[src/rtl/machina_pkg.sv]
// machina_pkg: shared widths for the perceptron and loss stages plus loss error-register states
package machina_pkg;
  localparam int DEF_RES_WIDTH = 8;
  localparam int DEF_ERR_WIDTH = 16;
  localparam int DEF_SUM_WIDTH = 24;
  localparam int DEF_EPOCH = 4;
  localparam int PCP_OUT_WIDTH = DEF_RES_WIDTH;
  localparam int PCP_ERR_WIDTH = DEF_ERR_WIDTH;
  typedef enum logic {ERR_EMPTY, ERR_FULL} err_state_t;
endpackage

[src/rtl/loss_if.sv]
// loss_if: result/target join, error stream and epoch-sum stream of the loss stage
interface loss_if import machina_pkg::*; #(
  parameter int RES_WIDTH = DEF_RES_WIDTH,
  parameter int ERR_WIDTH = DEF_ERR_WIDTH,
  parameter int SUM_WIDTH = DEF_SUM_WIDTH
);
  logic en;
  logic res_valid, res_ready, tgt_valid, tgt_ready;
  logic [RES_WIDTH-1:0] res_data, tgt_data;
  logic err_valid, err_ready;
  logic [ERR_WIDTH-1:0] err_data;
  logic sum_valid, sum_ready;
  logic [SUM_WIDTH-1:0] sum_data;
  modport slave(
    input en, res_valid, res_data, tgt_valid, tgt_data, err_ready, sum_ready,
    output res_ready, tgt_ready, err_valid, err_data, sum_valid, sum_data
  );
  modport master(
    output en, res_valid, res_data, tgt_valid, tgt_data, err_ready, sum_ready,
    input res_ready, tgt_ready, err_valid, err_data, sum_valid, sum_data
  );
endinterface

[src/rtl/stream_join.sv]
// stream_join: two-input valid/ready join; both sides transfer together when accept allows
module stream_join (
  input  logic a_valid,
  input  logic b_valid,
  input  logic accept,
  output logic a_ready,
  output logic b_ready,
  output logic fire
);
  assign a_ready = b_valid && accept;
  assign b_ready = a_valid && accept;
  assign fire = a_valid && b_valid && accept;
endmodule

[src/rtl/loss.sv]
// loss: signed training error tgt-res with per-epoch saturating absolute-error sum
module loss import machina_pkg::*; #(
  parameter int RES_WIDTH = DEF_RES_WIDTH,
  parameter int ERR_WIDTH = DEF_ERR_WIDTH,
  parameter int EPOCH = DEF_EPOCH,
  parameter int SUM_WIDTH = DEF_SUM_WIDTH
) (
  input logic clk,
  input logic rst,
  loss_if.slave bus
);
  localparam int CW = EPOCH > 1 ? $clog2(EPOCH) : 1;
  err_state_t state, state_nxt;
  logic [CW-1:0] count;
  logic [SUM_WIDTH-1:0] acc, sum_q, acc_sat;
  logic [SUM_WIDTH:0] wide;
  logic [ERR_WIDTH-1:0] err_q, e;
  logic [RES_WIDTH-1:0] mag;
  logic sum_v, last, accept, fire;
  assign last = count == CW'(EPOCH - 1);
  // the final pair of an epoch waits only while an untaken sum would be overwritten
  assign accept = (state == ERR_EMPTY || bus.err_ready) && !(last && sum_v && !bus.sum_ready);
  stream_join u_join (
    .a_valid(bus.res_valid),
    .b_valid(bus.tgt_valid),
    .accept (accept),
    .a_ready(bus.res_ready),
    .b_ready(bus.tgt_ready),
    .fire   (fire)
  );
  assign e = {{(ERR_WIDTH-RES_WIDTH){1'b0}}, bus.tgt_data} - {{(ERR_WIDTH-RES_WIDTH){1'b0}}, bus.res_data};
  assign mag = bus.tgt_data >= bus.res_data ? bus.tgt_data - bus.res_data : bus.res_data - bus.tgt_data;
  assign wide = {1'b0, acc} + (SUM_WIDTH+1)'(mag);
  assign acc_sat = wide[SUM_WIDTH] ? '1 : wide[SUM_WIDTH-1:0];
  // error register: a new pair with en reloads, otherwise a taken error empties it
  always_comb state_nxt = fire && bus.en ? ERR_FULL : (bus.err_ready ? ERR_EMPTY : state);
  // error register state
  always_ff @(posedge clk) state <= rst ? ERR_EMPTY : state_nxt;
  // error payload, held while pending even if en drops
  always_ff @(posedge clk)
    if (rst) err_q <= '0;
    else if (fire && bus.en) err_q <= e;
  // epoch accumulator and sum output; a pending sum may be replaced in the edge it is taken
  always_ff @(posedge clk)
    if (rst) begin
      acc <= '0;
      count <= '0;
      sum_v <= 1'b0;
      sum_q <= '0;
    end else begin
      if (fire) begin
        acc <= last ? '0 : acc_sat;
        count <= last ? '0 : count + CW'(1);
      end
      if (fire && last) begin
        sum_v <= 1'b1;
        sum_q <= acc_sat;
      end else if (bus.sum_ready) sum_v <= 1'b0;
    end
  assign bus.err_valid = state == ERR_FULL;
  assign bus.err_data = err_q;
  assign bus.sum_valid = sum_v;
  assign bus.sum_data = sum_q;
endmodule

[src/flat_wrapper.sv]
// flat-port wrapper written by rule: the top's interface ports become plain ports
module loss_flat import machina_pkg::*;
#(
  parameter int RES_WIDTH = DEF_RES_WIDTH,
  parameter int ERR_WIDTH = DEF_ERR_WIDTH,
  parameter int EPOCH = DEF_EPOCH,
  parameter int SUM_WIDTH = DEF_SUM_WIDTH
)
  (clk, rst, bus_en, bus_res_valid, bus_res_data, bus_tgt_valid, bus_tgt_data, bus_err_ready, bus_sum_ready, bus_res_ready, bus_tgt_ready, bus_err_valid, bus_err_data, bus_sum_valid, bus_sum_data);
  loss_if #(.RES_WIDTH(RES_WIDTH), .ERR_WIDTH(ERR_WIDTH), .SUM_WIDTH(SUM_WIDTH)) bus_i ();
  input logic clk;
  input logic rst;
  input wire logic [$bits(bus_i.en)-1:0] bus_en;
  input wire logic [$bits(bus_i.res_valid)-1:0] bus_res_valid;
  input wire logic [$bits(bus_i.res_data)-1:0] bus_res_data;
  input wire logic [$bits(bus_i.tgt_valid)-1:0] bus_tgt_valid;
  input wire logic [$bits(bus_i.tgt_data)-1:0] bus_tgt_data;
  input wire logic [$bits(bus_i.err_ready)-1:0] bus_err_ready;
  input wire logic [$bits(bus_i.sum_ready)-1:0] bus_sum_ready;
  output wire logic [$bits(bus_i.res_ready)-1:0] bus_res_ready;
  output wire logic [$bits(bus_i.tgt_ready)-1:0] bus_tgt_ready;
  output wire logic [$bits(bus_i.err_valid)-1:0] bus_err_valid;
  output wire logic [$bits(bus_i.err_data)-1:0] bus_err_data;
  output wire logic [$bits(bus_i.sum_valid)-1:0] bus_sum_valid;
  output wire logic [$bits(bus_i.sum_data)-1:0] bus_sum_data;
  assign bus_i.en = bus_en;
  assign bus_i.res_valid = bus_res_valid;
  assign bus_i.res_data = bus_res_data;
  assign bus_i.tgt_valid = bus_tgt_valid;
  assign bus_i.tgt_data = bus_tgt_data;
  assign bus_i.err_ready = bus_err_ready;
  assign bus_i.sum_ready = bus_sum_ready;
  assign bus_res_ready = bus_i.res_ready;
  assign bus_tgt_ready = bus_i.tgt_ready;
  assign bus_err_valid = bus_i.err_valid;
  assign bus_err_data = bus_i.err_data;
  assign bus_sum_valid = bus_i.sum_valid;
  assign bus_sum_data = bus_i.sum_data;
  loss #(.RES_WIDTH(RES_WIDTH), .ERR_WIDTH(ERR_WIDTH), .EPOCH(EPOCH), .SUM_WIDTH(SUM_WIDTH)) u_core (.clk(clk), .rst(rst), .bus(bus_i));
endmodule
[config.mk]
export PLATFORM = asap7
export DESIGN_NAME = loss_flat
export DESIGN_NICKNAME = d
export VERILOG_FILES = /design/src/rtl/machina_pkg.sv /design/src/rtl/loss_if.sv /design/src/rtl/stream_join.sv /design/src/rtl/loss.sv /design/src/flat_wrapper.sv
export SDC_FILE = /design/constraint.sdc
export NUM_CORES = 1
export LEC_CHECK = 0
export BUFFER_PORTS_ARGS = -buffer_cell BUFx2_ASAP7_75t_R
export CELL_PAD_IN_SITES_DETAIL_PLACEMENT = 0
export CELL_PAD_IN_SITES_GLOBAL_PLACEMENT = 2
export CORE_ASPECT_RATIO = 2
export CORE_UTILIZATION = 42
export CORNER = TC
export CTS_CLUSTER_SIZE = 30
export DETAILED_ROUTE_END_ITERATION = 10
export PLACE_DENSITY_LB_ADDON = 0.1
export SYNTH_ARGS = -nofsm -noshare
export SYNTH_HDL_FRONTEND = slang
export SYNTH_HIERARCHICAL = 1
export SYNTH_MINIMUM_KEEP_SIZE = 0
export SYNTH_SLANG_ARGS = --single-unit
[constraint.sdc]
# times in ps, capacitances in fF
create_clock -name clk -period 1160 [get_ports clk]
set_input_delay 116 -clock clk [delete_from_list [all_inputs] [get_ports clk]]
set_output_delay 116 -clock clk [all_outputs]
set_load 5 [all_outputs]
==> impl_metrics.env, run 1 <==
export IMPL_cts_htree_levels=3
export IMPL_critical_path_slowest_cell="AO221x2"
export IMPL_yosys_warnings=34
export IMPL_port_buffers=66
export IMPL_cp_common_cell="INVx1"
export IMPL_clock_latency_ps=63
export IMPL_cts_resized=0
export IMPL_finalPower_mw=0.1853
export IMPL_hold_buffers=0
export IMPL_ys_top_cells_by_count="79 x INVx1, 61 x DFFHQNx1, 32 x AO21x1, 31 x OA21x2, 29 x BUFx2"
export IMPL_track_usage=0.08016
export IMPL_synthDistinctLibCells=47
export IMPL_fin_nets=634
export IMPL_drt_iter0_markers=153
export IMPL_start_util=0.4249
export IMPL_postCtsSetupBuffers=0
export IMPL_num_vias=5196
export IMPL_post_place_ws_ps=437.9
export IMPL_critPathMaxFanout=17
export IMPL_io_pins=67
export IMPL_numCtsBuffers=9
export IMPL_post_drt_via_cell_ratio=6.937
export IMPL_yosys_area_top_type_share=0.2484
export IMPL_ys_async_sr_fraction=0
export IMPL_wl_per_cell_um=1.992
export IMPL_dp_hpwl_um=1132
export IMPL_synth_nets=594
export IMPL_area_delta_synth_final_pct=11.05
export IMPL_grt_ovfl_total=0
export IMPL_synth_area_top_cells="DFFHQNx1 25%, XNOR2x2 6.3%, INVx1 4.8%"
export IMPL_grt_pass1_vias=4848
export IMPL_setup_ws_ps=505.6
export IMPL_antenna_left=0
export IMPL_synthesis_area_um2=71.62
export IMPL_grt_first_pass_wirelength_um=2371
export IMPL_m3WireLength_um=745
export IMPL_cp_data_required_time_ps=1209
export IMPL_cts_root_buf="BUFx4"
export IMPL_synth_most_common_cell="INVx1"
export IMPL_drive_above_1_share=0.3964
export IMPL_tightest_slew_ps=173.3
export IMPL_cap_viol_max_count=0
export IMPL_status="complete, no violations"
export IMPL_fill_cells=954
export IMPL_dr_pass1_iters=4
export IMPL_fin_crit_sh=0.5642
export IMPL_setup_violations_final=0
export IMPL_max_freq_ghz=1.528
export IMPL_cts_sinks=61
export IMPL_drc_errors=0
export IMPL_place_gp_congestion=0.5508
export IMPL_endpoint_kind="flip-flop"
export IMPL_rows=68
export IMPL_core_area_um2=168.5
export IMPL_crit_arrival_ps=703
export IMPL_routed_wl_um=1492
export IMPL_fin_crit_ps=654.4
export IMPL_wl_m2_um=621
export IMPL_n_antenna_cell=0
export IMPL_crit_chain="BUFx2 > INVx1 > AND2x2 > FAx1 > INVx1 > MAJx2 > AO211x2 > AND3x1 > OA21x2 > INVx1 > FAx1 > INVx1 > MAJx2 > OA211x2 > AO221x2 > NAND2x2 > NOR2x1 > OR4x1 > NAND3x1"
export IMPL_yosys_register_bits=61
export IMPL_clock_path_buffers=2
export IMPL_clock_skew_ps=4.211
export IMPL_die_area_um2=229.9
export IMPL_routed_wl_m4_um=77
export IMPL_fp_dieH_um=20.47
export IMPL_drv_slew=0
export IMPL_yosys_area_top_type="DFFHQNx1"
export IMPL_rsz0062_at_grt="no"
export IMPL_synth_flop_cell="DFFHQNx1"
export IMPL_p_leak_nw=66.74
export IMPL_p_per_area_nw_per_um2=2329
export IMPL_startpoint_type="primary input"
export IMPL_tritoncts="done"
export IMPL_hold_viol_final=0
export IMPL_clk_pin_slew_ps=22
export IMPL_max_slew_margin_rel=0.4584
export IMPL_setup_tns_ps=0
export IMPL_worst_setup_path_type="in2reg"
export IMPL_hold_path_class="reg2reg"
export IMPL_ys_seq_area_frac=0.2484
export IMPL_syn_avg_cell_area_um2=0.1261
export IMPL_grt_max_degree=48
export IMPL_vdd_drop_max_v=0.001014
export IMPL_slowest_delay_ps=47
export IMPL_die_w_um=11.23
export IMPL_netlist_instances=568
==> layout make-up <==
| class | instances | area [um2] | area share |
|---|---|---|---|
| multi-input combinational | 389 | 47.09 | 0.5921 |
| sequential | 61 | 17.79 | 0.2236 |
| timing repair buffer | 68 | 4.986 | 0.06269 |
| tap | 136 | 3.966 | 0.04986 |
| inverter | 79 | 3.455 | 0.04345 |
| clock buffer | 14 | 2.041 | 0.02566 |
| clock inverter | 2 | 0.2041 | 0.002566 |
==> power breakdown <==
| group | internal, mW | switching (mW) | total, mW |
|---|---|---|---|
| Sequential | 0.0644 | 0.00157 | 0.0660 |
| Clock | 0.0351 | 0.0253 | 0.0604 |
| Combinational | 0.0273 | 0.0315 | 0.0588 |
| Total | 0.127 | 0.0583 | 0.185 |
==> state kept, by name, summed over array words and instances, names as in the netlist <==
name	flops
u_core/count	2
u_core/acc	24
u_core/bus.err_valid	1
u_core/bus.sum_data	24
u_core/bus.sum_valid	1
u_core/bus.err_data	9
==> cells by family (layout without fill, tap and decap cells) <==
| group | after synthesis | in the layout | share of synthesized area |
|---|---|---|---|
| adder cells (fa/ha/maj) | 11 | 11 | 0.02321 |
| AO/OA/AOI/OAI | 177 | 177 | 0.3259 |
| XOR/XNOR | 40 | 40 | 0.08998 |
| AND/OR/NAND/NOR | 161 | 161 | 0.2184 |
| buffers and inverters | 118 | 163 | 0.09406 |
| flip-flops | 61 | 61 | 0.2484 |
==> final timing paths <==
path,cells past startpoint,from,slack [ps],to
setup / recovery,19,bus_tgt_data[0],506,u_core/acc[13]$_SDFFE_PP0P_
hold / removal,1,u_core/bus.sum_data[4]$_SDFFE_PP0P_,59,u_core/bus.sum_data[4]$_SDFFE_PP0P_
setup reg to reg,8,u_core/count[0]$_SDFFE_PP0P_,695,u_core/bus.sum_data[17]$_SDFFE_PP0P_
hold reg to reg,1,u_core/bus.sum_data[4]$_SDFFE_PP0P_,59,u_core/bus.sum_data[4]$_SDFFE_PP0P_
==> metrics by stage <==
step                        util  instances  area (um2)  hold WS, ps
after floorplan                -        568       71.62        56.38
after global placement    0.4586        733       77.29        58.38
after detailed placement  0.4586        733       77.29        57.99
after CTS                 0.4719        749       79.53        59.32
after global routing      0.4719        749       79.53        60.79
final                     0.4719        749       79.53        58.89
==> worst max-delay path, delay by kind of cell <==
kind | cells | cell delay, ps
and+or+nand+nor | 6 | 211
adders and majority gates | 4 | 136
AOI/OAI and AO/OA | 4 | 143
buffers and inverters | 5 | 91
==> cell usage in the layout (no fill, tap or decap), drive strengths merged <==
master  instances
OR2            14
AND5            3
AOI211         18
NOR3            2
OA31            5
AND2           24
DFFHQN         61
OA33            3
AO221           7
AND4           10
AO31            4
OA211          19
OR4            19
XNOR2          30
AOI221         16
AO32            3
NAND2          21
AO33            1
BUF            82
AOI22           2
OA21           31
FA              3
OR3            24
AOI21          16
OAI21          16
MAJ             8
AND3           22
AO21           32
NAND3           5
OR5             3
INV            81
AO22            2
XOR2           10
NOR2           14
AO211           2
==> routing by layer <==
layer	share of wire	vias to the layer above	global-route usage
M3	0.50	203	0.1602
M6	0	0	0
M7	0	-	0
M1	-	2090	-
M5	0.032	0	0.02560
M4	0.052	50	0.01655
M2	0.42	2853	0.1875
Power figures use the tool's default switching activity.
==> inputs of run 2 (changes only) <==
--- a/config.mk
+++ b/config.mk
@@ -9,7 +9,7 @@
 export CELL_PAD_IN_SITES_DETAIL_PLACEMENT = 0
 export CELL_PAD_IN_SITES_GLOBAL_PLACEMENT = 2
 export CORE_ASPECT_RATIO = 2
-export CORE_UTILIZATION = 42
+export CORE_UTILIZATION = 39
 export CORNER = TC
 export CTS_CLUSTER_SIZE = 30
 export DETAILED_ROUTE_END_ITERATION = 10
==> constraint.sdc (replaced) <==
# times in ps, capacitances in fF
create_clock -name clk -period 640 [get_ports clk]
set_input_delay 64 -clock clk [delete_from_list [all_inputs] [get_ports clk]]
set_output_delay 64 -clock clk [all_outputs]
set_load 5 [all_outputs]
==> run 2 against run 1 <==
Against the previous run:
- sequential power rose by 82%
- register-to-register slack got worse by 530 ps
- clock power grew 41%
- critical endpoint is now u_core/bus.sum_data[0]$_SDFFE_PP0P_
- largest cell class unchanged
- largest power group unchanged
==> impl_metrics.env, run 2 (synthesis gave the netlist of run 1 again) <==
export IMPL_status="complete, no violations"
export IMPL_r2r_end="u_core/bus.sum_data[22]$_SDFFE_PP0P_"
export IMPL_drt_iter0_markers=74
export IMPL_rr_worst_depth=8
export IMPL_dr_pass1_iters=4
export IMPL_rr_startpoint="u_core/count[0]$_SDFFE_PP0P_"
export IMPL_grt_pass1_vias=5085
export IMPL_drv_slew=0
export IMPL_max_slew_margin_rel=0.3970
export IMPL_mostFrequentLayoutCell="INVx1"
export IMPL_area_delta_synth_final_pct=10.85
export IMPL_setup_tns_ps=0
export IMPL_rrSetupSlack_ps=163
export IMPL_cts_resized=0
export IMPL_hold_path_class="in2reg"
export IMPL_fin_nets=638
export IMPL_clk_pin_slew_ps=20
export IMPL_cap_viol_max_count=0
export IMPL_critPathBufInv=5
export IMPL_tightest_slew_ps=193.0
export IMPL_grt_max_degree=47
export IMPL_fin_crit_sh=0.8636
export IMPL_place_gp_congestion=0.5477
export IMPL_core_area_um2=179.6
export IMPL_fp_dieH_um=21.16
export IMPL_cts_sinks=61
export IMPL_crit_family="compound AO/OA/AOI/OAI gates"
export IMPL_fin_crit_ps=552.7
export IMPL_critical_path_slowest_cell="OA211x2"
export IMPL_drive_above_1_share=0.3984
export IMPL_grt_ovfl_total=0
export IMPL_setup_violations_final=0
export IMPL_startpoint="bus_tgt_data[0]"
export IMPL_tritoncts="done"
export IMPL_setup_ws_ps=87.32
export IMPL_p_leak_nw=66.25
export IMPL_die_area_um2=245.1
export IMPL_start_util=0.3987
export IMPL_startpoint_type="primary input"
export IMPL_fill_cells=996
export IMPL_port_buffers=66
export IMPL_wl_per_cell_um=2.234
export IMPL_crit_arrival_ps=595
export IMPL_postCtsSetupBuffers=0
export IMPL_hold_depth=3
export IMPL_cts_root_buf="BUFx4"
export IMPL_cp_num_cells=19
export IMPL_finalPower_mw=0.3128
export IMPL_die_w_um=11.58
export IMPL_clock_latency_ps=63
export IMPL_antenna_left=0
export IMPL_clock_skew_ps=4.546
export IMPL_post_drt_via_cell_ratio=6.903
export IMPL_endpoint="u_core/bus.sum_data[0]$_SDFFE_PP0P_"
export IMPL_p_per_area_nw_per_um2=3940
export IMPL_rows=70
export IMPL_grt_first_pass_wirelength_um=2614
export IMPL_cts_htree_levels=3
export IMPL_routed_wl_um=1687
export IMPL_endpoint_kind="flip-flop"
export IMPL_hold_viol_final=0
export IMPL_drc_errors=0
export IMPL_cp_common_cell="INVx1"
export IMPL_worst_setup_path_type="in2reg"
export IMPL_rsz0062_at_grt="no"
export IMPL_hold_buffers=0
export IMPL_track_usage=0.08504
export IMPL_numCtsBuffers=9
export IMPL_final_cell_area_um2=79.39
export IMPL_layout_common_cells="79 x INVx1, 67 x BUFx2, 61 x DFFHQNx1, 32 x AO21x1, 31 x OA21x2"
export IMPL_dp_hpwl_um=1386
export IMPL_slowest_delay_ps=56
export IMPL_max_freq_ghz=1.809
export IMPL_vdd_drop_max_v=0.001095
export IMPL_post_place_ws_ps=21.81
export IMPL_worst_hold_slack_ps=32.45
export IMPL_cp_data_required_time_ps=683
export IMPL_dpl_instance_area_um2=77.76
export IMPL_io_pins=67
export IMPL_critPathMaxFanout=21
export IMPL_num_vias=5212
export IMPL_clock_path_buffers=2
export IMPL_crit_chain="BUFx2 > INVx1 > AND2x2 > FAx1 > INVx1 > MAJx2 > AOI211x1 > OR4x1 > OA21x2 > INVx1 > FAx1 > INVx1 > MAJx2 > OA211x2 > AO221x2 > AND2x2 > NAND2x2 > OA211x2 > AOI211x1"
export IMPL_n_antenna_cell=0
==> run 2: cell types whose count changed in the layout (fill, tap and decap cells not counted) <==
cell / change
BUFx4f: +2
BUFx24: -1
BUFx10: -1
BUFx3: +4
INVx5: -2
==> run 2: how the worst min path moves through the flow <==
stage	start	endpoint	slack (ps)
floorplan	u_core/bus.sum_data[0]$_SDFFE_PP0P_	u_core/bus.sum_data[0]$_SDFFE_PP0P_	56
global placement	u_core/bus.sum_data[2]$_SDFFE_PP0P_	u_core/bus.sum_data[2]$_SDFFE_PP0P_	59
detailed placement	u_core/bus.sum_data[5]$_SDFFE_PP0P_	u_core/bus.sum_data[5]$_SDFFE_PP0P_	59
CTS	bus_sum_ready	u_core/bus.sum_valid$_SDFFE_PP0P_	30
global route	bus_sum_ready	u_core/bus.sum_valid$_SDFFE_PP0P_	29
finish	bus_sum_ready	u_core/bus.sum_valid$_SDFFE_PP0P_	32
==> run 2: worst register-to-register path: cells and delay by family (launching register included) <==
kind,cells,stage delay (ps)
AOI/OAI and AO/OA,2,59
and+or+nand+nor,4,216
buffers and inverters,2,114
DFF,1,78
==> run 2: metrics by stage <==
step / cells / util
3_3_place_gp: 741 / 0.4329
6_report: 755 / 0.4420
3_5_place_dp: 741 / 0.4329
5_1_grt: 755 / 0.4420
4_1_cts: 755 / 0.4420
2_1_floorplan: 568 / -
==> run 2: power by group <==
part           leakage (nW)  switching, mW  total [mW]  internal (mW)
sequential             13.4        0.00286       0.120          0.117
combinational          50.8         0.0575       0.108         0.0500
clock                  2.03         0.0398      0.0852         0.0454
total                  66.3          0.100       0.313          0.213
==> run 2: final cells by class <==
type	instances	area (um2)	area share
Multi-Input combinational cell	389	47.09	0.5932
Sequential cell	61	17.79	0.2241
Timing Repair Buffer	72	5.336	0.06722
Tap cell	140	4.082	0.05142
Inverter	79	3.455	0.04353
Clock buffer	14	1.633	0.02057
==> run 2: per-layer routing <==
| layer | wire length, um | global-route usage | vias to the layer above |
|---|---|---|---|
| M3 | 1069 | 0.2266 | 160 |
| M7 | 0 | 0 | - |
| M5 | 75 | 0.03405 | 0 |
| M4 | 55 | 0.01498 | 58 |
| M1 | - | - | 2097 |
| M6 | 0 | 0 | 0 |
| M2 | 486 | 0.1253 | 2897 |
